Note: the PDK is modified. The flow below ran on IHP SG13G2 with a modified .lib file, in which the cells' delays, pin capacitances and power were randomly rescaled. The results are therefore not those of the original IHP SG13G2. The other PDK files (.lef, .gds, wire RC) are unchanged.

## src/rtl/gt0000_ee_pkg.sv

```systemverilog
// Shared definitions for the EEPROM power-on configuration loader and the digital top.
package gt0000_ee_pkg;

   localparam int unsigned EE_ADDR_W = 15;
   localparam int unsigned EE_BIT_W  = 3;
   localparam int unsigned EE_OPT_W  = 6;
   localparam int unsigned EE_TR_W   = 8;

   // Config row layout, relative to the base address
   localparam int unsigned CFG_OPT_IDX  = 0;
   localparam int unsigned CFG_OPTN_IDX = 1;
   localparam int unsigned CFG_TR_IDX   = 2;
   localparam int unsigned CFG_BYTES    = 3;
   localparam int unsigned CFG_IDX_W    = 2;

   typedef enum logic [2:0] {
      StIdle,
      StWaitBusy,
      StRead,
      StCheck,
      StDone
   } ld_state_e;

   typedef enum logic [1:0] {
      RdIdle,
      RdSetup,
      RdStrobe
   } rd_state_e;

endpackage

```

## src/rtl/ee_bit_reader.sv

```systemverilog
// Single-bit EEPROM read sequencer: address setup phase followed by the rd_clk strobe phase.
module ee_bit_reader
   import gt0000_ee_pkg::*;
#(
   parameter int unsigned ADDR_WIDTH = EE_ADDR_W,
   parameter int unsigned BIT_WIDTH  = EE_BIT_W,
   parameter int unsigned RD_SETUP   = 2,
   parameter int unsigned RD_PULSE   = 2
) (
   input  logic                  clk_i,
   input  logic                  rst_i,
   input  logic                  start_i,
   input  logic [ADDR_WIDTH-1:0] addr_i,
   input  logic [BIT_WIDTH-1:0]  bit_sel_i,
   input  logic                  data_i,
   output logic [ADDR_WIDTH-1:0] ee_addr_o,
   output logic [BIT_WIDTH-1:0]  bit_sel_o,
   output logic                  rd_en_o,
   output logic                  rd_clk_o,
   output logic                  data_vld_o,
   output logic                  data_o
);

   localparam int unsigned CntMax = (RD_SETUP > RD_PULSE) ? RD_SETUP : RD_PULSE;
   localparam int unsigned CntW   = $clog2(CntMax + 1);

   rd_state_e             state_q, state_d;
   logic [CntW-1:0]       cnt_q, cnt_d;
   logic [ADDR_WIDTH-1:0] addr_q, addr_d;
   logic [BIT_WIDTH-1:0]  sel_q, sel_d;
   logic                  rd_en_q, rd_clk_q;

   always_comb begin
      state_d    = state_q;
      cnt_d      = cnt_q;
      addr_d     = addr_q;
      sel_d      = sel_q;
      data_vld_o = 1'b0;
      unique case (state_q)
         RdIdle: ;
         RdSetup: begin
            if (cnt_q == CntW'(RD_SETUP - 1)) begin
               state_d = RdStrobe;
               cnt_d   = '0;
            end else begin
               cnt_d = cnt_q + 1'b1;
            end
         end
         RdStrobe: begin
            if (cnt_q == CntW'(RD_PULSE - 1)) begin
               // The loader samples data_o on the edge that closes the strobe
               data_vld_o = 1'b1;
               state_d    = RdIdle;
               cnt_d      = '0;
            end else begin
               cnt_d = cnt_q + 1'b1;
            end
         end
         default: state_d = RdIdle;
      endcase
      if (start_i) begin
         state_d = RdSetup;
         cnt_d   = '0;
         addr_d  = addr_i;
         sel_d   = bit_sel_i;
      end
   end

   always_ff @(posedge clk_i) begin
      if (rst_i) begin
         state_q  <= RdIdle;
         cnt_q    <= '0;
         addr_q   <= '0;
         sel_q    <= '0;
         rd_en_q  <= 1'b0;
         rd_clk_q <= 1'b0;
      end else begin
         state_q  <= state_d;
         cnt_q    <= cnt_d;
         addr_q   <= addr_d;
         sel_q    <= sel_d;
         rd_en_q  <= (state_d != RdIdle);
         rd_clk_q <= (state_d == RdStrobe);
      end
   end

   assign ee_addr_o = addr_q;
   assign bit_sel_o = sel_q;
   assign rd_en_o   = rd_en_q;
   assign rd_clk_o  = rd_clk_q;
   assign data_o    = data_i;

endmodule

```

## src/rtl/ee_por_cfg_loader.sv

```systemverilog
// Power-on config loader: reads option/complement/trim bytes bit-serially, validates, retries,
// falls back to defaults, and commits the result atomically with por_cfg_done.
module ee_por_cfg_loader
   import gt0000_ee_pkg::*;
#(
   parameter int unsigned                EE_ADDR_WIDTH = EE_ADDR_W,
   parameter int unsigned                EE_BIT_WIDTH  = EE_BIT_W,
   parameter int unsigned                EE_OPT_WIDTH  = EE_OPT_W,
   parameter int unsigned                EE_TR_WIDTH   = EE_TR_W,
   parameter logic [EE_ADDR_WIDTH-1:0]   CFG_BASE_ADDR = 15'h7FF8,
   parameter int unsigned                RD_SETUP      = 2,
   parameter int unsigned                RD_PULSE      = 2,
   parameter int unsigned                MAX_RETRY     = 2,
   parameter logic [EE_OPT_WIDTH-1:0]    OPT_DEFAULT   = 6'b000000,
   parameter logic [EE_TR_WIDTH-1:0]     TR_DEFAULT    = 8'h80
) (
   input  logic                      clk,
   input  logic                      rst,
   input  logic                      ee_busy,
   input  logic                      cfg_reload,
   input  logic                      ee_data_e2l,
   output logic [EE_ADDR_WIDTH-1:0]  ee_addr,
   output logic [EE_BIT_WIDTH-1:0]   bit_sel,
   output logic                      rd_en,
   output logic                      rd_clk,
   output logic [EE_OPT_WIDTH-1:0]   op,
   output logic [EE_OPT_WIDTH-3:0]   op_n,
   output logic [EE_TR_WIDTH-1:0]    tr,
   output logic                      por_cfg_done,
   output logic                      cfg_err
);

   localparam int unsigned RetryW = $clog2(MAX_RETRY + 2);

   ld_state_e                   state_q, state_d;
   logic [CFG_IDX_W-1:0]        byte_idx_q, byte_idx_d;
   logic [EE_BIT_WIDTH-1:0]     bit_idx_q, bit_idx_d;
   logic [RetryW-1:0]           retry_q, retry_d;
   logic [CFG_BYTES-1:0][7:0]   cfg_byte_q, cfg_byte_d;
   logic [EE_OPT_WIDTH-1:0]     op_q, op_d;
   logic [EE_OPT_WIDTH-3:0]     op_n_q, op_n_d;
   logic [EE_TR_WIDTH-1:0]      tr_q, tr_d;
   logic                        err_q, err_d;
   logic                        done_q, done_d;

   logic                        want_bit;
   logic                        rd_start;
   logic                        rd_vld;
   logic                        rd_bit;
   logic                        last_bit;
   logic                        cfg_ok;
   logic [EE_ADDR_WIDTH-1:0]    rd_addr;

   assign last_bit = (byte_idx_q == CFG_IDX_W'(CFG_BYTES - 1)) && (bit_idx_q == '1);
   assign cfg_ok   = (cfg_byte_q[CFG_OPTN_IDX] == ~cfg_byte_q[CFG_OPT_IDX]);
   // The reader latches the index of the bit about to be read, i.e. the post-advance one
   assign rd_addr  = CFG_BASE_ADDR + EE_ADDR_WIDTH'(byte_idx_d);

   always_comb begin
      state_d    = state_q;
      byte_idx_d = byte_idx_q;
      bit_idx_d  = bit_idx_q;
      retry_d    = retry_q;
      cfg_byte_d = cfg_byte_q;
      op_d       = op_q;
      op_n_d     = op_n_q;
      tr_d       = tr_q;
      err_d      = err_q;
      done_d     = done_q;
      want_bit   = 1'b0;
      rd_start   = 1'b0;
      unique case (state_q)
         StIdle: begin
            byte_idx_d = '0;
            bit_idx_d  = '0;
            want_bit   = 1'b1;
         end
         StWaitBusy: want_bit = 1'b1;
         StRead: begin
            if (rd_vld) begin
               cfg_byte_d[byte_idx_q][bit_idx_q] = rd_bit;
               bit_idx_d = bit_idx_q + 1'b1;
               if (bit_idx_q == '1) begin
                  byte_idx_d = byte_idx_q + 1'b1;
               end
               if (last_bit) begin
                  byte_idx_d = '0;
                  state_d    = StCheck;
               end else begin
                  want_bit = 1'b1;
               end
            end
         end
         StCheck: begin
            if (cfg_ok) begin
               op_d    = cfg_byte_q[CFG_OPT_IDX][EE_OPT_WIDTH-1:0];
               op_n_d  = ~cfg_byte_q[CFG_OPT_IDX][EE_OPT_WIDTH-3:0];
               tr_d    = cfg_byte_q[CFG_TR_IDX][EE_TR_WIDTH-1:0];
               err_d   = 1'b0;
               done_d  = 1'b1;
               state_d = StDone;
            end else if (retry_q < RetryW'(MAX_RETRY)) begin
               retry_d  = retry_q + 1'b1;
               want_bit = 1'b1;
            end else begin
               op_d    = OPT_DEFAULT;
               op_n_d  = ~OPT_DEFAULT[EE_OPT_WIDTH-3:0];
               tr_d    = TR_DEFAULT;
               err_d   = 1'b1;
               done_d  = 1'b1;
               state_d = StDone;
            end
         end
         StDone: begin
            if (cfg_reload) begin
               done_d     = 1'b0;
               retry_d    = '0;
               byte_idx_d = '0;
               bit_idx_d  = '0;
               state_d    = StWaitBusy;
            end
         end
         default: state_d = StIdle;
      endcase
      // Busy is checked before every bit; an idle EEPROM costs no extra cycle
      if (want_bit) begin
         if (!ee_busy) begin
            rd_start = 1'b1;
            state_d  = StRead;
         end else begin
            state_d = StWaitBusy;
         end
      end
   end

   always_ff @(posedge clk) begin
      if (rst) begin
         state_q    <= StIdle;
         byte_idx_q <= '0;
         bit_idx_q  <= '0;
         retry_q    <= '0;
         cfg_byte_q <= '0;
         op_q       <= OPT_DEFAULT;
         op_n_q     <= ~OPT_DEFAULT[EE_OPT_WIDTH-3:0];
         tr_q       <= TR_DEFAULT;
         err_q      <= 1'b0;
         done_q     <= 1'b0;
      end else begin
         state_q    <= state_d;
         byte_idx_q <= byte_idx_d;
         bit_idx_q  <= bit_idx_d;
         retry_q    <= retry_d;
         cfg_byte_q <= cfg_byte_d;
         op_q       <= op_d;
         op_n_q     <= op_n_d;
         tr_q       <= tr_d;
         err_q      <= err_d;
         done_q     <= done_d;
      end
   end

   ee_bit_reader #(
      .ADDR_WIDTH (EE_ADDR_WIDTH),
      .BIT_WIDTH  (EE_BIT_WIDTH),
      .RD_SETUP   (RD_SETUP),
      .RD_PULSE   (RD_PULSE)
   ) u_bit_reader (
      .clk_i      (clk),
      .rst_i      (rst),
      .start_i    (rd_start),
      .addr_i     (rd_addr),
      .bit_sel_i  (bit_idx_d),
      .data_i     (ee_data_e2l),
      .ee_addr_o  (ee_addr),
      .bit_sel_o  (bit_sel),
      .rd_en_o    (rd_en),
      .rd_clk_o   (rd_clk),
      .data_vld_o (rd_vld),
      .data_o     (rd_bit)
   );

   assign op           = op_q;
   assign op_n         = op_n_q;
   assign tr           = tr_q;
   assign cfg_err      = err_q;
   assign por_cfg_done = done_q;

endmodule

```

## config.mk

```make
export PLATFORM = ihp-sg13g2
export DESIGN_NAME = ee_por_cfg_loader
export DESIGN_NICKNAME = d
export VERILOG_FILES = /design/src/rtl/gt0000_ee_pkg.sv /design/src/rtl/ee_bit_reader.sv /design/src/rtl/ee_por_cfg_loader.sv
export SDC_FILE = /design/constraint.sdc
export NUM_CORES = 1
export LEC_CHECK = 0
export BUFFER_PORTS_ARGS = -buffer_cell sg13g2_buf_2
export CAP_MARGIN = 20
export CELL_PAD_IN_SITES_DETAIL_PLACEMENT = 2
export CELL_PAD_IN_SITES_GLOBAL_PLACEMENT = 2
export CORE_MARGIN = 20
export CORE_UTILIZATION = 38
export CTS_CLUSTER_DIAMETER = 60
export CTS_CLUSTER_SIZE = 4
export DETAILED_ROUTE_END_ITERATION = 7
export LIB_FILES = /design/modified/sg13g2_stdcell_typ_1p20V_25C.lib
export PLACE_DENSITY = 0.86
export SKIP_CTS_REPAIR_TIMING = 1
export SLEW_MARGIN = 20
export SYNTH_ARGS = -nofsm -noshare
export SYNTH_HDL_FRONTEND = slang
export SYNTH_SLANG_ARGS = --single-unit
```

## constraint.sdc

```tcl
create_clock -name clk -period 2 [get_ports clk]
set_input_delay 0.4 -clock clk [delete_from_list [all_inputs] [get_ports clk]]
set_output_delay 0.4 -clock clk [all_outputs]
set_load 0.01 [all_outputs]
```

## ihp-sg13g2_excerpts/config.mk

```make
# From ihp-sg13g2/config.mk (excerpt)
# The design's config.mk overrides what is set with ?=.
export DONT_USE_CELLS += \
sg13g2_lgcp_1 \
sg13g2_sighold \
sg13g2_slgcp_1 \
sg13g2_dfrbp_2
export CORE_MARGIN ?= 17.5
export PLACE_DENSITY ?= 0.65
export MIN_ROUTING_LAYER    ?= Metal2
export MAX_ROUTING_LAYER    ?= Metal5
```

## ihp-sg13g2_excerpts/tech.lef

```lef
# From ihp-sg13g2/lef/sg13g2_tech.lef (excerpt)
LAYER Metal1
  TYPE ROUTING ;
  DIRECTION HORIZONTAL ;
  PITCH 0.42 ;
  WIDTH 0.16 ;
END Metal1
LAYER Metal2
  TYPE ROUTING ;
  DIRECTION VERTICAL ;
  PITCH 0.48 ;
  WIDTH 0.20 ;
END Metal2
LAYER Metal3
  TYPE ROUTING ;
  DIRECTION HORIZONTAL ;
  PITCH 0.42 ;
  WIDTH 0.20 ;
END Metal3
LAYER Metal4
  TYPE ROUTING ;
  DIRECTION VERTICAL ;
  PITCH 0.48 ;
  WIDTH 0.20 ;
END Metal4
LAYER Metal5
  TYPE ROUTING ;
  DIRECTION HORIZONTAL ;
  PITCH 0.42 ;
  WIDTH 0.20 ;
END Metal5
# From ihp-sg13g2/lef/sg13g2_stdcell.lef (excerpt)
SITE CoreSite
  CLASS CORE ;
  SIZE 0.48 BY 3.78 ;
END CoreSite
```

## ihp-sg13g2_excerpts/setRC.tcl

```tcl
# From ihp-sg13g2/setRC.tcl (excerpt)
# kohm/um and pF/um, for estimates until the routed wires are extracted.
set_layer_rc -layer Metal2 -resistance 2.53519E-03 -capacitance 1.69121E-04
set_layer_rc -layer Metal3 -resistance 1.54329E-03 -capacitance 1.82832E-04
set_layer_rc -layer Metal4 -resistance 6.31424E-04 -capacitance 1.66454E-04
set_layer_rc -layer Metal5 -resistance 6.84051E-04 -capacitance 8.57431E-05
set_wire_rc -signal -resistance 2.07259E-03 -capacitance 1.73072E-04
set_wire_rc -clock -resistance 2.48603E-03 -capacitance 1.44812E-04
```

## ihp-sg13g2_excerpts/modified/cells.lib

```liberty
/* Modified .lib (not the original IHP SG13G2 values) */
/* An excerpt, not the whole library; the values are the modified ones that the flow read. Cells:
   for some kinds of gate, the type with the most instances after synthesis of run 1. It also covers
   part of the worst setup path after synthesis of run 1. Delay tables are given for some arcs of
   that path, cut to the rows and columns near its slews and loads. Where several tables fit an
   arc's edges, the slowest sets its delay; tables that set no delay on this path are left out.
   Further tables are examples, with their first few index points only. Other cells, attributes and
   tables are omitted. */
/* /design/modified/sg13g2_stdcell_typ_1p20V_25C.lib (modified) */
library (sg13g2_stdcell_typ_1p20V_25C) {
  delay_model : table_lookup;
  capacitive_load_unit (1,pf);
  leakage_power_unit : "1pW";
  time_unit : "1ns";
  voltage_unit : "1V";
  input_threshold_pct_fall : 50;
  input_threshold_pct_rise : 50;
  nom_voltage : 1.2;
  output_threshold_pct_fall : 50;
  output_threshold_pct_rise : 50;
  slew_lower_threshold_pct_fall : 20;
  slew_lower_threshold_pct_rise : 20;
  slew_upper_threshold_pct_fall : 80;
  slew_upper_threshold_pct_rise : 80;
  power_lut_template (POWER_7x7ds1) {
    variable_1 : input_transition_time;
    variable_2 : total_output_net_capacitance;
  }
  lu_table_template (TIMING_DELAY_7x7ds1) {
    variable_1 : input_net_transition;
    variable_2 : total_output_net_capacitance;
  }
  power_lut_template (passive_POWER_7x1ds1) {
    variable_1 : input_transition_time;
  }
  cell (sg13g2_a21o_2) {
    area : 14.5152;
    pin (X) {
      direction : "output";
      function : "((A1*A2)+B1)";
      timing () {
        related_pin : "A2";
        timing_sense : positive_unate;
        timing_type : combinational;
        when : "!B1";
        cell_rise (TIMING_DELAY_7x7ds1) {
          index_1 ("0.0966, 0.174, 0.3294");
          index_2 ("0.001, 0.0468");
          values ( \
            "0.139055, 0.226348", \
            "0.167689, 0.256551", \
            "0.211068, 0.303567" \
          );
        }
      }
    }
    pin (A1) {
      direction : "input";
      capacitance : 0.00315962;
    }
    pin (A2) {
      direction : "input";
      capacitance : 0.00315269;
    }
    pin (B1) {
      direction : "input";
      capacitance : 0.0029959;
    }
  }
  cell (sg13g2_a21oi_1) {
    area : 9.072;
    cell_leakage_power : 123.635;
    pin (Y) {
      direction : "output";
      function : "!((A1*A2)+B1)";
      internal_power () {
        related_pin : "B1";
        rise_power (POWER_7x7ds1) {
          index_1 ("0.0186, 0.0966, 0.174");
          index_2 ("0.001, 0.0234");
          values ( \
            "0.00187406, 0.00224798", \
            "0.00182439, 0.00204001", \
            "0.00195308, 0.00197604" \
          );
        }
      }
    }
    pin (A1) {
      direction : "input";
      capacitance : 0.00328517;
    }
    pin (A2) {
      direction : "input";
      capacitance : 0.00332394;
    }
    pin (B1) {
      direction : "input";
      capacitance : 0.00313734;
    }
  }
  cell (sg13g2_and2_1) {
    area : 9.072;
    cell_leakage_power : 178.893;
    pin (X) {
      direction : "output";
      function : "(A*B)";
      timing () {
        related_pin : "A";
        timing_sense : positive_unate;
        timing_type : combinational;
        cell_rise (TIMING_DELAY_7x7ds1) {
          index_1 ("0.0186, 0.0966");
          index_2 ("0.001, 0.0234");
          values ( \
            "0.0848608, 0.172905", \
            "0.126064, 0.215354" \
          );
        }
      }
    }
    pin (A) {
      direction : "input";
      capacitance : 0.00361044;
    }
    pin (B) {
      direction : "input";
      capacitance : 0.00360129;
    }
  }
  cell (sg13g2_buf_1) {
    area : 7.2576;
    cell_leakage_power : 170.991;
    pin (X) {
      direction : "output";
      function : "A";
    }
    pin (A) {
      direction : "input";
      capacitance : 0.00285187;
    }
  }
  cell (sg13g2_buf_8) {
    area : 23.5872;
    pin (X) {
      direction : "output";
      function : "A";
      timing () {
        related_pin : "A";
        timing_sense : positive_unate;
        timing_type : combinational;
        cell_rise (TIMING_DELAY_7x7ds1) {
          index_1 ("0.0186, 0.0966");
          index_2 ("0.001, 0.1872, 0.312");
          values ( \
            "0.0676032, 0.15574, 0.208819", \
            "0.113351, 0.202911, 0.25581" \
          );
        }
      }
    }
    pin (A) {
      direction : "input";
      capacitance : 0.0107929;
    }
  }
  cell (sg13g2_dfrbpq_1) {
    area : 48.9888;
    cell_leakage_power : 556.462;
    pin (Q) {
      direction : "output";
      function : "IQ";
      timing () {
        related_pin : "CLK";
        timing_sense : non_unate;
        timing_type : rising_edge;
        cell_rise (TIMING_DELAY_7x7ds1) {
          index_1 ("0.0186, 0.0966");
          index_2 ("0.001, 0.0234, 0.039");
          values ( \
            "0.167254, 0.237065, 0.283413", \
            "0.207455, 0.277881, 0.324353" \
          );
        }
      }
    }
    pin (CLK) {
      direction : "input";
      capacitance : 0.0034898;
      internal_power () {
        rise_power (passive_POWER_7x1ds1) {
          index_1 ("0.0186, 0.0966");
          values ( \
            "0.00806416, 0.00778216" \
          );
        }
      }
    }
    pin (D) {
      direction : "input";
      capacitance : 0.00178872;
    }
    pin (RESET_B) {
      direction : "input";
      capacitance : 0.00640919;
    }
    ff (IQ,IQN) {
      clear : "RESET_B'";
      clocked_on : "CLK";
      next_state : "D";
    }
  }
  cell (sg13g2_inv_1) {
    area : 5.4432;
    cell_leakage_power : 70.5636;
    pin (Y) {
      direction : "output";
      function : "!(A)";
      timing () {
        related_pin : "A";
        timing_sense : negative_unate;
        timing_type : combinational;
        cell_rise (TIMING_DELAY_7x7ds1) {
          index_1 ("0.0186, 0.0966, 0.174");
          index_2 ("0.001, 0.0234");
          values ( \
            "0.0197421, 0.081501", \
            "0.0382401, 0.122284", \
            "0.0474809, 0.154589" \
          );
        }
      }
    }
    pin (A) {
      direction : "input";
      capacitance : 0.00398576;
    }
  }
  cell (sg13g2_mux2_1) {
    area : 18.144;
    cell_leakage_power : 411.386;
    pin (X) {
      direction : "output";
      function : "(!S*A0)+(S*A1)";
      timing () {
        related_pin : "S";
        timing_sense : negative_unate;
        timing_type : combinational;
        when : "(A0 * !A1)";
        cell_fall (TIMING_DELAY_7x7ds1) {
          index_1 ("0.0186, 0.0966, 0.174");
          index_2 ("0.001, 0.0234");
          values ( \
            "0.131677, 0.19445", \
            "0.163392, 0.226097", \
            "0.183603, 0.246195" \
          );
        }
      }
    }
    pin (A0) {
      direction : "input";
      capacitance : 0.00330885;
    }
    pin (A1) {
      direction : "input";
      capacitance : 0.00343269;
    }
    pin (S) {
      direction : "input";
      capacitance : 0.00600987;
    }
  }
  cell (sg13g2_nand2_1) {
    area : 7.2576;
    cell_leakage_power : 85.3079;
    pin (Y) {
      direction : "output";
      function : "!(A*B)";
    }
    pin (A) {
      direction : "input";
      capacitance : 0.00279935;
    }
    pin (B) {
      direction : "input";
      capacitance : 0.00288878;
    }
  }
  cell (sg13g2_nand4_1) {
    area : 10.8864;
    pin (Y) {
      direction : "output";
      function : "!(A*B*C*D)";
      timing () {
        related_pin : "C";
        timing_sense : negative_unate;
        timing_type : combinational;
        cell_fall (TIMING_DELAY_7x7ds1) {
          index_1 ("0.0966, 0.174");
          index_2 ("0.001, 0.0234");
          values ( \
            "0.117421, 0.321554", \
            "0.137495, 0.35075" \
          );
        }
      }
    }
    pin (A) {
      direction : "input";
      capacitance : 0.0027849;
    }
    pin (B) {
      direction : "input";
      capacitance : 0.00292003;
    }
    pin (C) {
      direction : "input";
      capacitance : 0.0029382;
    }
    pin (D) {
      direction : "input";
      capacitance : 0.00290936;
    }
  }
  cell (sg13g2_nor2_1) {
    area : 7.2576;
    cell_leakage_power : 141.799;
    pin (Y) {
      direction : "output";
      function : "!(A+B)";
      timing () {
        related_pin : "A";
        timing_sense : negative_unate;
        timing_type : combinational;
        cell_rise (TIMING_DELAY_7x7ds1) {
          index_1 ("0.0186, 0.0966");
          index_2 ("0.001, 0.0234, 0.039");
          values ( \
            "0.0406895, 0.167729, 0.254815", \
            "0.0636423, 0.197919, 0.285297" \
          );
        }
      }
    }
    pin (A) {
      direction : "input";
      capacitance : 0.00410492;
    }
    pin (B) {
      direction : "input";
      capacitance : 0.00394073;
    }
  }
  cell (sg13g2_o21ai_1) {
    area : 9.072;
    cell_leakage_power : 208.956;
    pin (Y) {
      direction : "output";
      function : "!((A1+A2)*B1)";
      timing () {
        related_pin : "A1";
        timing_sense : negative_unate;
        timing_type : combinational;
        cell_rise (TIMING_DELAY_7x7ds1) {
          index_1 ("0.0966, 0.174, 0.3294");
          index_2 ("0.001, 0.0234");
          values ( \
            "0.0924879, 0.248351", \
            "0.110467, 0.275252", \
            "0.135975, 0.324485" \
          );
        }
      }
      internal_power () {
        related_pin : "B1";
        rise_power (POWER_7x7ds1) {
          index_1 ("0.0186, 0.0966");
          index_2 ("0.001, 0.0234");
          values ( \
            "0.00144996, 0.00188966", \
            "0.00131865, 0.00168758" \
          );
        }
      }
    }
    pin (A1) {
      direction : "input";
      capacitance : 0.00380985;
    }
    pin (A2) {
      direction : "input";
      capacitance : 0.00377488;
    }
    pin (B1) {
      direction : "input";
      capacitance : 0.00362688;
    }
  }
  cell (sg13g2_or4_1) {
    area : 14.5152;
    cell_leakage_power : 116.662;
    pin (X) {
      direction : "output";
      function : "(A+B+C+D)";
      timing () {
        related_pin : "A";
        timing_sense : positive_unate;
        timing_type : combinational;
        cell_rise (TIMING_DELAY_7x7ds1) {
          index_1 ("0.0186, 0.0966");
          index_2 ("0.001, 0.0234");
          values ( \
            "0.105378, 0.214018", \
            "0.172583, 0.280984" \
          );
        }
      }
    }
    pin (A) {
      direction : "input";
      capacitance : 0.00359711;
    }
    pin (B) {
      direction : "input";
      capacitance : 0.00347104;
    }
    pin (C) {
      direction : "input";
      capacitance : 0.0034255;
    }
    pin (D) {
      direction : "input";
      capacitance : 0.00331138;
    }
  }
  cell (sg13g2_tiehi) {
    area : 7.2576;
    cell_leakage_power : 106.842;
    pin (L_HI) {
      direction : "output";
      function : "1";
    }
  }
  cell (sg13g2_xor2_1) {
    area : 14.5152;
    cell_leakage_power : 229.173;
    pin (X) {
      direction : "output";
      function : "(A^B)";
      timing () {
        related_pin : "A";
        timing_sense : positive_unate;
        timing_type : combinational;
        when : "!B";
        cell_rise (TIMING_DELAY_7x7ds1) {
          index_1 ("0.0186, 0.0966");
          index_2 ("0.001, 0.0234");
          values ( \
            "0.124994, 0.357814", \
            "0.189141, 0.420782" \
          );
        }
      }
    }
    pin (A) {
      direction : "input";
      capacitance : 0.00712413;
    }
    pin (B) {
      direction : "input";
      capacitance : 0.00636816;
    }
  }
}
```

The following results are with the modified .lib, not the original.
Yosys cells after proc, flatten, opt, wreduce, memory -nomap -nowiden
Index checks and enable logic that the tools add are counted. Widths: inputs -> output; s select.

Bits in registers: 78.

Bitwise gates (word level): 2. Add/subtract/negate cells: 5. Magnitude comparators: 5. Reduce and logical (&&, ||, !) cells: 15. Eq/ne operators: 21. Multiplexer cells: 50.

Operators by type and width (count): $bwmux 24 (1); $mux 2 (12); $mux 3 (8); $mux 8 (3); $demux 8 s2 (1); $mux 1 (13); $mux 6 (2); $ne 3x3->1 const B (4); $pmux 2 s3 (2); $pmux 3 s4 (1); $pmux 3 s3 (1); $eq 8x8->1 (1); $mux 4 (2); $ne 2x2->1 const B (4); $not 8->8 (1); $add 2x1->2 const B (3); $eq 2x2->1 const B (3); $eq 3x2->1 const B (2); $eq 3x3->1 const B (2); $reduce_or 2->1 (3); $add 4x3->5 const A (1); $reduce_and 5->1 (1); $eq 2x1->1 const B (2); $lt 3x4->1 const B (1); 20 further kinds (24).

Depth between registers and ports, before layout
Gate-level depths: netlist of run 1.

Depth in word-level cells: 8. Mapped depth: 6. Depth with buffers taken out: 5.

Hierarchy
A second synthesis of run 1 with hierarchy kept.

Cells, all modules: 408. Area total of the unflattened synthesis: 6756.7 µm².

By module, submodules not included: ee_por_cfg_loader (instances 1, area each 4945.9 µm², cells an instance 305); ee_bit_reader (instances 1, area each 1810.8 µm², cells an instance 103).

Worst setup path after synthesis of run 1
No wires, ideal clock.

Kind: reg2reg. From: reg cfg_byte_q[0] (netlist bit). To: reg u_bit_reader.sel_q[2] (netlist: u_bit_reader.bit_sel_o[2]). Data arrival time: 1.449 ns. Buffers on the path: 1. Setup slack: 0.421 ns. Stages on the path, launching flop included: 7. Data required time: 1.870 ns. Library setup time: 0.130 ns. Path through: dfrbpq_1 xor2_1 nand4_1 o21ai_1 a21o_2 buf_8 mux2_1.

Word-level cells in the longest chain between the ends: 5.

Ends and longest elaborated chain: start, declared (line ee_por_cfg_loader.sv:39) `logic [CFG_BYTES-1:0][7:0] cfg_byte_q, cfg_byte_d;`; start signal, assigned (line ee_por_cfg_loader.sv:153) `cfg_byte_q <= cfg_byte_d;`; $not 8->8 (line ee_por_cfg_loader.sv:55) `assign cfg_ok = (cfg_byte_q[CFG_OPTN_IDX] == ~cfg_byte_q[CFG_OPT_IDX]);`; $eq 8x8->1 (line ee_por_cfg_loader.sv:55); $mux 1 (line ee_por_cfg_loader.sv:95) `if (cfg_ok) begin`; $pmux 1 s3 (line ee_por_cfg_loader.sv:72) `unique case (state_q)`; $mux 1 (line ee_por_cfg_loader.sv:126) `if (want_bit) begin`; end signal, assigned (line ee_bit_reader.sv:81) `sel_q <= sel_d;`; end, declared (line ee_bit_reader.sv:30) `logic [BIT_WIDTH-1:0] sel_q, sel_d;`.

No other way between the ends. A chain may end at the register's enable or synchronous reset.

Worst setup path in the final report of run 1
From: reg cfg_byte_q[4] (netlist bit). To: reg u_bit_reader.state_q[1].

Word-level cells in the longest chain between the ends: 6.

Ends and longest elaborated chain: $not 8->8 (line ee_por_cfg_loader.sv:55); $eq 8x8->1 (line ee_por_cfg_loader.sv:55); $mux 1 (line ee_por_cfg_loader.sv:95); $pmux 1 s3 (line ee_por_cfg_loader.sv:72); $mux 1 (line ee_por_cfg_loader.sv:126); $mux 2 (line ee_bit_reader.sv:61) `if (start_i) begin`; end signal, assigned (line ee_bit_reader.sv:71) `state_q <= RdIdle;`; end signal, assigned (line ee_bit_reader.sv:78) `state_q <= state_d;`; end, declared (line ee_bit_reader.sv:27) `rd_state_e state_q, state_d;`.

No other way between the ends.

The excerpt's cells in the synthesized netlist of run 1
Cells by type: dfrbpq_1 (count 65, area of all instances 3184.3 µm²); o21ai_1 (count 44, area of all instances 399.2 µm²); a21oi_1 (count 37, area of all instances 335.7 µm²); nand2_1 (count 30, area of all instances 217.7 µm²); buf_1 (count 26, area of all instances 188.7 µm²); inv_1 (count 23, area of all instances 125.2 µm²); nor2_1 (count 17, area of all instances 123.4 µm²); nand4_1 (count 10, area of all instances 108.9 µm²); xor2_1 (count 8, area of all instances 116.1 µm²); and2_1 (count 5, area of all instances 45.4 µm²); mux2_1 (count 3, area of all instances 54.4 µm²); or4_1 (count 2, area of all instances 29.0 µm²); buf_8 (count 1, area of all instances 23.6 µm²); a21o_2 (count 1, area of all instances 14.5 µm²); tiehi (count 1, area of all instances 7.3 µm²); types not in the excerpt (15) (count 83, area of all instances 852.4 µm²); all cells (count 356, area of all instances 5825.7 µm²).

Slew, load and delay along the worst setup path after synthesis of run 1
No wires, ideal clock.

Kind: reg2reg. Clock arrival at the launching flip-flop: 0.0000 ns.

Arc by arc: dfrbpq_1 (arc CLK to Q, edge in and out rise to rise, input slew 0.0000 ns, fanout 4, load 0.0171 pF, arc delay 0.2078 ns, arrival at the output 0.2078 ns); xor2_1 (arc A to X, edge in and out rise to rise, input slew 0.0846 ns, fanout 1, load 0.0030 pF, arc delay 0.2004 ns, arrival at the output 0.4083 ns); nand4_1 (arc C to Y, edge in and out rise to fall, input slew 0.1007 ns, fanout 4, load 0.0191 pF, arc delay 0.2840 ns, arrival at the output 0.6923 ns); o21ai_1 (arc A1 to Y, edge in and out fall to rise, input slew 0.2711 ns, fanout 6, load 0.0186 pF, arc delay 0.2674 ns, arrival at the output 0.9597 ns); a21o_2 (arc A2 to X, edge in and out rise to rise, input slew 0.2362 ns, fanout 4, load 0.0218 pF, arc delay 0.2260 ns, arrival at the output 1.1857 ns); buf_8 (arc A to X, edge in and out rise to rise, input slew 0.0723 ns, fanout 10, load 0.0418 pF, arc delay 0.1186 ns, arrival at the output 1.3044 ns); mux2_1 (arc S to X, edge in and out rise to fall, input slew 0.0439 ns, fanout 1, load 0.0018 pF, arc delay 0.1442 ns, arrival at the output 1.4486 ns).

Data arrival time: 1.4486 ns. Data required time: 1.8697 ns. Setup slack: 0.4211 ns.

The following results are with the modified .lib, not the original.
==> results.json, run 1 <==
{
  "status": "complete, but fails checks",
  "failed_checks": "max-fanout violations",
  "yosys_register_bits": 65,
  "share_seq_of_total_power_pct": 51.8,
  "maxClockFrequency_mhz": 540,
  "timing.critical_path.to_type": "flop",
  "power.share.clock_pct": 43.2,
  "die_width_um": 164,
  "synth.cells.most_frequent": "dfrbpq_1, o21ai_1, a21oi_1",
  "die-height_um": 164,
  "design.die.area_mm2": 0.0268,
  "critical-path-max-stage-delay_ns": 0.28,
  "worst_margin_pin_slew_ns": 0.384,
  "power.share.switching_pct": 23.4,
  "static-leakage-power_nw": 872,
  "clock_tree_root_driver_cell": "buf_4",
  "cts_sinks": 65,
  "rr_worst_depth": 7,
  "clkTransAtPathRegs_ns": 0.05,
  "critPathArrivalTime_ns": 2.19,
  "postLayoutCoreUtil_pct": 48.2,
  "vias": 2807,
  "netlist.top_cell.by_area": "dfrbpq_1",
  "critPathTopFamily": "simple AND/OR/NAND/NOR gates",
  "drc_errors": 0,
  "power.ir.vdd_worst_uv": 5670,
  "power_frac_comb_pct": 5.0,
  "power.switching_w": 0.000584,
  "core_region_area_mm2": 0.0149,
  "timing_worst_setup_path_type": "flop to flop",
  "critical-path-slowest-cell": "nand4_1",
  "antenna_violating_nets_post_route": 0,
  "synth-warning-count": 1,
  "crit_path_start": "cfg_byte_q[4]",
  "num-nets-final": 491,
  "wire_length_of_the_first_global_routing_pass_um": 20800,
  "grt-ovfl-total": 0,
  "grt_start_max_net_pins": 17,
  "netlist-cell-type-count": 30,
  "initial_core_util_pct": 39.0,
  "post-place-cells": 465,
  "drt_iter0_drc": 117,
  "synthFlopType": "dfrbpq_1",
  "synthToLayoutAreaGrowth_pct": 23.5,
  "hpwl_detailed_um": 10100,
  "sequential_fraction_of_the_synthesis_area_pct": 54.7,
  "tap_cells": 0,
  "worst-r2r-setup-slack_ns": 0.15,
  "cts.path.max_buffers": 2,
  "drt_first_pass_iters": 4,
  "mappedNetlistArea_mm2": 0.00583,
  "tritoncts.num_buffers": 17,
  "grt_pass1_vias": 3058,
  "final_period_minus_worst_setup_slack_ns": 1.85,
  "layout-drive-gt1-share_pct": 14.0,
  "slew_violations": 0,
  "fp-row-count": 32,
  "total_number_of_h_tree_levels": 4,
  "min_period_over_period_pct": 92.6,
  "syn_area_per_cell_um2": 16.4,
  "port-buffer-count": 43,
  "fillers": 993,
  "worstPathCellList": "xor2_1 > nand4_1 > buf_1 > o21ai_1 > a21o_2 > buf_2 > and3_1",
  "fin_worst_skew_ns": 0.00812,
  "synthTopCellsByArea": "dfrbpq_1, o21ai_1, a21oi_1, nand3_1, nand2_1",
  "fanout_violations": 1,
  "via_per_inst": 5.63,
  "finalSetupViolCount": 0,
  "final_cell_count_no_fill": 499,
  "gr-usage-all-layers_pct": 6.91,
  "detail_route.wirelength_um": 13200,
  "clk-insertion-delay-late_ns": 0.47,
  "post-synth-top-count-cell": "dfrbpq_1",
  "routed_wire_length_per_instance_um": 26.5,
  "cellInternalPower_w": 0.00191,
  "initial_antenna_violation_count": 0,
  "pre_cts_ws_ns": 0.123,
  "crit_fanout": 7,
  "syn-instance-count": 356,
  "reg2reg_from": "cfg_byte_q[4]",
  "power_density_mw_per_mm2": 346,
  "insertedDiodeCount": 0,
  "final.hold.worst_slack_ns": 0.206,
  "startpoint_type": "flop",
  "required_time_of_the_critical_path_ns": 2.34,
  "setup_slack_ns": 0.148,
  "cts_tree": "done",
  "r2r_end": "u_bit_reader.state_q[1]",
  "worst_setup_path_endpoint": "u_bit_reader.state_q[1]",
  "cp.buffers_inverters": 2,
  "timing.slew.headroom_pct": 84.7,
  "holdCritPathClass": "primary input to flop",
  "gp_congestion": 0.549,
  "netlist.area_leader.share_pct": 54.7,
  "final-hold-violation-count": 0,
  "io_pins": 45,
  "cp_num_cells": 7,
  "max-cap-violations": 0
}
==> metal layers <==
layer	global-route usage, %	vias up	wire (um)
Metal1	-	1483	-
Metal2	18.4	1300	7650
Metal3	10.2	24	5430
Metal4	0	0	120
Metal5	0	-	0
==> kinds of logic (layout without fill, tap and decap cells) <==
family	count (synthesis)	after routing	synth area share, %
simple gates	129	129	20.1
xor+xnor	8	8	1.99
mux	3	3	0.934
compound gates	98	98	16.2
buf+inv	51	130	5.95
other cells	2	66	0.249
flops	65	65	54.7
==> stage by stage <==
stage / power (W) / TNS [ns] / cell area [um2]
6_report: 0.00249 / 0 / 7190
5_1_grt: 0.00259 / -0.0102 / 7190
4_1_cts: 0.00251 / 0 / 7160
3_5_place_dp: 0.00143 / 0 / 6690
3_3_place_gp: 0.00142 / 0 / 6690
2_1_floorplan: 0.00139 / 0 / 6290
==> flip-flops by register name, indices dropped and copies added, names as in the netlist <==
signal / cells
u_bit_reader.rd_en_o: 1
retry_q: 2
op: 6
tr: 8
bit_idx_q: 3
op_n: 4
por_cfg_done: 1
byte_idx_q: 2
u_bit_reader.cnt_q: 2
state_q: 3
u_bit_reader.ee_addr_o: 3
cfg_byte_q: 24
u_bit_reader.state_q: 2
cfg_err: 1
u_bit_reader.bit_sel_o: 3
==> power groups by stage <==
stage	Clock [W]	Combinational (W)	Sequential, W
6_report	0.00108	0.000124	0.00129
5_1_grt	0.00116	0.000138	0.00129
2_1_floorplan	0	0.0000814	0.00131
4_1_cts	0.00110	0.000122	0.00129
3_5_place_dp	0	0.000121	0.00131
3_3_place_gp	0	0.000117	0.00131
==> worst min-delay path by stage <==
stage | depth (start not counted) | slack [ns] | from | end
floorplan | 2 | 0.29 | cfg_byte_q[16] | tr[0]
global route | 3 | 0.18 | ee_data_e2l | cfg_byte_q[20]
detailed placement | 2 | 0.30 | cfg_byte_q[20] | tr[4]
finish | 3 | 0.21 | ee_data_e2l | cfg_byte_q[18]
global placement | 2 | 0.30 | cfg_byte_q[20] | tr[4]
CTS | 3 | 0.19 | ee_data_e2l | cfg_byte_q[20]
==> cell usage in the layout (no fill, tap or decap), drive strengths merged <==
cell type | Yosys | layout
a21o | 3 | 3
a221oi | 4 | 4
nor2 | 17 | 17
or3 | 1 | 1
tielo | 1 | 1
dfrbpq | 65 | 65
xor2 | 8 | 8
nand3b | 1 | 1
mux2 | 3 | 3
nor3 | 5 | 5
and3 | 3 | 3
nor2b | 14 | 14
nor4 | 2 | 2
or2 | 2 | 2
and2 | 5 | 5
a21oi | 37 | 37
buf | 28 | 92
or4 | 2 | 2
nand3 | 26 | 26
o21ai | 44 | 44
nand2 | 30 | 30
and4 | 2 | 2
tiehi | 1 | 65
a22oi | 10 | 10
nand2b | 9 | 9
inv | 23 | 38
nand4 | 10 | 10
==> tightest hold or removal path: stages <==
cell,delay (ns)
buf_2,0.11
nand3_1,0.06
a21oi_1,0.06
==> layout make-up <==
| type | instances | area (um2) | share of cell area [%] |
|---|---|---|---|
| Sequential cell | 65 | 3180 | 44.3 |
| Multi-Input combinational cell | 238 | 2280 | 31.7 |
| Timing Repair Buffer | 75 | 648 | 9.01 |
| Tie cell | 66 | 479 | 6.66 |
| Clock buffer | 17 | 392 | 5.45 |
| Inverter | 23 | 125 | 1.74 |
| Clock inverter | 15 | 81.6 | 1.14 |
(Power assumes the default switching activity.)
==> run 2, diff against run 1 <==
--- a/config.mk
+++ b/config.mk
@@ -18,4 +18,5 @@
 export PLACE_DENSITY = 0.86
 export SKIP_CTS_REPAIR_TIMING = 1
+export SKIP_LAST_GASP = 1
 export SLEW_MARGIN = 20
 export SYNTH_ARGS = -nofsm -noshare
==> constraint.sdc (replaced) <==
create_clock -name clk -period 2 [get_ports clk]
set_input_delay 0.1 -clock clk [delete_from_list [all_inputs] [get_ports clk]]
set_output_delay 0.1 -clock clk [all_outputs]
set_load 0.01 [all_outputs]
The following results are with the modified .lib, not the original.
==> run 2 against run 1 <==
The run still ends with max-fanout violations unresolved; worst hold slack got worse by 0.14 ns; routed wire length grew 3.2%; cell count rose by 1.0%; clock power about the same; critical path type unchanged; largest power group unchanged; highest routed layer unchanged.
==> results.json, run 2 (synthesis gave the netlist of run 1 again) <==
{
  "status": "complete, but fails checks",
  "share_seq_of_total_power_pct": 51.8,
  "required_time_of_the_critical_path_ns": 2.33,
  "largest_register_ff_count": 24,
  "min_period_over_period_pct": 92.0,
  "power_frac_comb_pct": 5.2,
  "post-place-cells": 467,
  "r2r_end": "op[2]",
  "die-height_um": 164,
  "drt_iter0_drc": 160,
  "cts_tree": "done",
  "timing_worst_setup_path_type": "flop to flop",
  "fillers": 984,
  "setup_slack_ns": 0.160,
  "holdCritPathClass": "primary input to flop",
  "startpoint_type": "flop",
  "grt_pass1_vias": 3063,
  "antenna_violating_nets_post_route": 0,
  "design.die.area_mm2": 0.0268,
  "maxClockFrequency_mhz": 544,
  "hpwl_detailed_um": 10100,
  "metal4_routed_wl_um": 188,
  "drc_errors": 0,
  "final_period_minus_worst_setup_slack_ns": 1.84,
  "clkTransAtPathRegs_ns": 0.05,
  "clk-insertion-delay-late_ns": 0.46,
  "finalSetupViolCount": 0,
  "final_cell_count_no_fill": 504,
  "clock_tree_root_driver_cell": "buf_4",
  "initial_core_util_pct": 39.0,
  "grt-ovfl-total": 0,
  "power_density_mw_per_mm2": 344,
  "worst_hold_end": "por_cfg_done",
  "port-buffer-count": 43,
  "num-nets-final": 496,
  "core_region_area_mm2": 0.0149,
  "total_number_of_h_tree_levels": 4,
  "routed-wl-metal3_um": 5430,
  "drt_first_pass_iters": 4,
  "via_per_inst": 5.72,
  "cts_sinks": 65,
  "fin_worst_skew_ns": 0.0140,
  "timing.hold.worst_path_depth": 3,
  "reg2reg_from": "cfg_byte_q[4]",
  "die_width_um": 164,
  "timing.slew.headroom_pct": 83.0,
  "vias": 2881,
  "power.switching_w": 0.000582,
  "layout-drive-gt1-share_pct": 13.5,
  "cts.path.max_buffers": 2,
  "power.share.switching_pct": 23.4,
  "synthToLayoutAreaGrowth_pct": 24.4,
  "failed_checks": "max-fanout violations",
  "grt_start_max_net_pins": 17,
  "registers.top_by_ff_count": "cfg_byte_q",
  "tap_cells": 0,
  "io_pins": 45,
  "detail_route.wirelength_um": 13600,
  "cellInternalPower_w": 0.00191,
  "initial_antenna_violation_count": 0,
  "commonest_non_fill_non_tap_cells_in_the_layout": "dfrbpq_1, tiehi, buf_2",
  "pre_cts_ws_ns": 0.0413,
  "area_taken_by_multi_input_logic_gates_mm2": 0.00228,
  "static-leakage-power_nw": 870,
  "gp_congestion": 0.546,
  "worst-r2r-setup-slack_ns": 0.16,
  "tritoncts.num_buffers": 17,
  "max-cap-violations": 0,
  "gr-usage-all-layers_pct": 7.10,
  "wire_length_of_the_first_global_routing_pass_um": 21000,
  "grt_setup_unrepaired": "no",
  "detail_route.wirelength.metal2_um": 8020,
  "fanout_violations": 1,
  "fp-row-count": 32,
  "sequential_cell_area_mm2": 0.00318,
  "insertedDiodeCount": 0,
  "rr_worst_depth": 8,
  "power.ir.vdd_worst_uv": 5710,
  "power.total_w": 0.00249,
  "crit_fanout": 4,
  "final-hold-violation-count": 0,
  "worst_margin_pin_slew_ns": 0.426,
  "power.share.clock_pct": 43.0,
  "timing.critical_path.to_type": "flop",
  "hold_startpoint": "rst",
  "critPathArrivalTime_ns": 2.17,
  "slew_violations": 0,
  "routed_wire_length_per_instance_um": 27.0
}
==> run 2: cell count changes in the layout (fill, tap and decap cells not counted), sizes merged <==
cell / delta
dlygate4sd3: +3
buf: +2
==> run 2: how the worst max path moves through the flow <==
| stage | start | end | slack [ns] | depth (start not counted) |
|---|---|---|---|---|
| final | cfg_byte_q[4] | op[2] | 0.16 | 8 |
| after global routing | cfg_byte_q[2] | u_bit_reader.bit_sel_o[2] | 0.002 | 7 |
| after CTS | cfg_byte_q[4] | op[5] | -0.002 | 7 |
| after detailed placement | cfg_byte_q[4] | op[5] | 0.04 | 7 |
| after global placement | cfg_byte_q[4] | op[5] | 0.09 | 7 |
| after floorplan | cfg_byte_q[0] | u_bit_reader.bit_sel_o[2] | 0.42 | 6 |
==> run 2: per-stage QoR <==
stage / setup TNS, ns / cell area [um2] / utilization [%] / hold WS [ns]
global route: 0 / 7250 / 48.6 / 0.0360
CTS: -0.00169 / 7170 / 48.1 / -0.122
global placement: 0 / 6700 / 44.9 / 0.299
floorplan: 0 / 6290 / - / 0.229
detailed placement: 0 / 6700 / 44.9 / 0.307
finish: 0 / 7250 / 48.6 / 0.0619
==> run 2: per-layer routing <==
layer | track usage [%] | up-vias | share of wire, %
Metal2 | 19.6 | 1350 | 59
Metal5 | 0 | - | 0
Metal3 | 9.97 | 28 | 40
Metal1 | - | 1503 | -
Metal4 | 0 | 0 | 1.4
==> run 2: critical path: stages (launching register included) <==
cell	delay, ns
dfrbpq_1	0.23
xor2_1	0.30
nand4_1	0.25
buf_1	0.20
nor4_2	0.21
buf_2	0.17
buf_1	0.15
nand2_1	0.14
o21ai_1	0.07
==> run 2: layout make-up <==
class | instances | share of cell area (%)
clock buffer | 17 | 5.41
clock inverter | 15 | 1.13
inverter | 23 | 1.73
multi-input combinational | 238 | 31.5
sequential | 65 | 43.9
tie | 66 | 6.61
timing repair buffer | 80 | 9.74
==> run 2: power groups by stage <==
stage / registers (W) / clock network, W / logic [W]
detailed placement: 0.00131 / 0 / 0.000122
floorplan: 0.00131 / 0 / 0.0000814
global route: 0.00129 / 0.00116 / 0.000145
global placement: 0.00131 / 0 / 0.000117
finish: 0.00129 / 0.00107 / 0.000130
CTS: 0.00129 / 0.00110 / 0.000124
==> run 3, diff against run 2 <==
Settings changed: CELL_PAD_IN_SITES_DETAIL_PLACEMENT 2 to default, CELL_PAD_IN_SITES_GLOBAL_PLACEMENT 2 to default, CORE_UTILIZATION 38 to 43, MAX_ROUTING_LAYER from default to Metal4, PLACE_DENSITY 0.86 to 0.69.
The following results are with the modified .lib, not the original.
==> run 3 against run 2 <==
The run ends with negative hold slack, max-fanout violations unresolved; power fell by 0.95%; worst hold slack worse by 0.063 ns; setup slack better by 0.048 ns; register-to-register slack improved by 0.05 ns; non-clock buffer count down 5; sequential share of layout area increased by 0.14 points; clock power is essentially flat; largest cell class unchanged; design area is 0.33% lower.
==> results.json, run 3 (synthesis gave the netlist of run 1 again) <==
{
  "routed-wl-metal3_um": 5160,
  "die_width_um": 156,
  "hpwl_detailed_um": 8760,
  "cts.path.max_buffers": 2,
  "design.die.area_mm2": 0.0245,
  "crit_fanout": 8,
  "fp-row-count": 30,
  "failed_checks": "negative hold slack, max-fanout violations",
  "max-cap-violations": 0,
  "clock_tree_root_driver_cell": "buf_4",
  "slew_violations": 0,
  "vias": 2855,
  "postLayoutCoreUtil_pct": 54.8,
  "power.ir.vdd_worst_uv": 5840,
  "maxClockFrequency_mhz": 558,
  "insertedDiodeCount": 0,
  "metal4_routed_wl_um": 312,
  "rr_worst_depth": 7,
  "tap_cells": 0,
  "final-hold-violation-count": 2,
  "initial_core_util_pct": 44.2,
  "grt_start_max_net_pins": 17,
  "grt_setup_unrepaired": "no",
  "min_period_over_period_pct": 89.6,
  "grt_pass1_vias": 2888,
  "initial_antenna_violation_count": 0,
  "io_pins": 45,
  "detail_route.wirelength_um": 11500,
  "fanout_violations": 1,
  "startpoint_type": "flop",
  "power_density_mw_per_mm2": 342,
  "drt_iter0_drc": 131,
  "clk-insertion-delay-late_ns": 0.47,
  "critPathArrivalTime_ns": 2.13,
  "placedInstanceArea_mm2": 0.00672,
  "synthToLayoutAreaGrowth_pct": 24.0,
  "status": "complete, but fails checks",
  "worst_margin_pin_slew_ns": 0.387,
  "registers.top_by_ff_count": "cfg_byte_q",
  "via_per_inst": 5.72,
  "layout-drive-gt1-share_pct": 13.4,
  "timing.slew.headroom_pct": 84.6,
  "drc_errors": 0,
  "cts_sinks": 65,
  "holdCritPathClass": "primary input to flop",
  "timing.hold.worst_path_depth": 4,
  "die-height_um": 156,
  "fin_worst_skew_ns": 0.0111,
  "static-leakage-power_nw": 686,
  "detail_route.wirelength.metal2_um": 6010,
  "largest_register_ff_count": 24,
  "worst-r2r-setup-slack_ns": 0.21,
  "total_number_of_h_tree_levels": 4,
  "core_region_area_mm2": 0.0132,
  "gr-usage-all-layers_pct": 9.20,
  "commonest_non_fill_non_tap_cells_in_the_layout": "dfrbpq_1, tiehi, o21ai_1, buf_2, inv_1",
  "timing.critical_path.to_type": "flop",
  "final.hold.worst_slack_ns": -0.00114,
  "antenna_violating_nets_post_route": 0,
  "clkTransAtPathRegs_ns": 0.05,
  "tritoncts.num_buffers": 17,
  "routed_wire_length_per_instance_um": 23.0,
  "port-buffer-count": 43,
  "cts_tree": "done",
  "post-route-cell-area_mm2": 0.00722,
  "required_time_of_the_critical_path_ns": 2.34,
  "wire_length_of_the_first_global_routing_pass_um": 18000,
  "timing_worst_setup_path_type": "flop to flop",
  "grt-ovfl-total": 0,
  "finalSetupViolCount": 0,
  "gp_congestion": 0.674,
  "final_period_minus_worst_setup_slack_ns": 1.79,
  "drt_first_pass_iters": 5,
  "setup-tns-final_ns": 0,
  "num-nets-final": 491
}
==> run 3: cell types whose count changed in the layout (fill, tap and decap cells not counted), sizes merged <==
cell	delta
buf	-4
dlygate4sd3	-1
==> run 3: path summary, 6_finish.rpt <==
path / start / to
min reg2reg: op[1] / op[1]
max reg2reg: cfg_byte_q[5] / tr[4]
min: ee_busy / u_bit_reader.bit_sel_o[1]
max: cfg_byte_q[5] / tr[4]
==> run 3: metal layers <==
layer,vias up,GRT usage (%),share of wire [%]
Metal4,0,0.133,2.7
Metal2,1290,16.6,52
Metal5,-,-,0
Metal1,1486,-,-
Metal3,79,10.5,45
==> run 3: metrics by stage <==
| stage | total power, W | setup WS (ns) | std cells |
|---|---|---|---|
| 4_1_cts | 0.00248 | 0.251 | 497 |
| 6_report | 0.00247 | 0.208 | 499 |
| 3_3_place_gp | 0.00142 | 0.348 | 465 |
| 2_1_floorplan | 0.00139 | 0.421 | 420 |
| 3_5_place_dp | 0.00143 | 0.265 | 465 |
| 5_1_grt | 0.00256 | 0.0976 | 499 |
==> run 3: final cells by class <==
class / count / area (um2)
clock buffer: 17 / 392
clock inverter: 15 / 81.6
fill: 774 / 5950
inverter: 23 / 125
multi-input combinational: 238 / 2280
sequential: 65 / 3180
tie: 66 / 479
timing repair buffer: 75 / 682
==> run 3: worst max-delay path, stage by stage, from the launching register on <==
cell and delay [ns]:
dfrbpq_1 0.24, xor2_1 0.32, nand4_1 0.26, buf_1 0.18, o21ai_1 0.13, a21o_1 0.25
buf_4 0.21, o21ai_1 0.08
==> run 3: power by group <==
part,total (W),switching [W],internal (W)
clock,0.00106,0.000464,0.000593
combinational,0.000122,0.0000867,0.0000358
sequential,0.00129,0.00000943,0.00128
total,0.00247,0.000560,0.00191
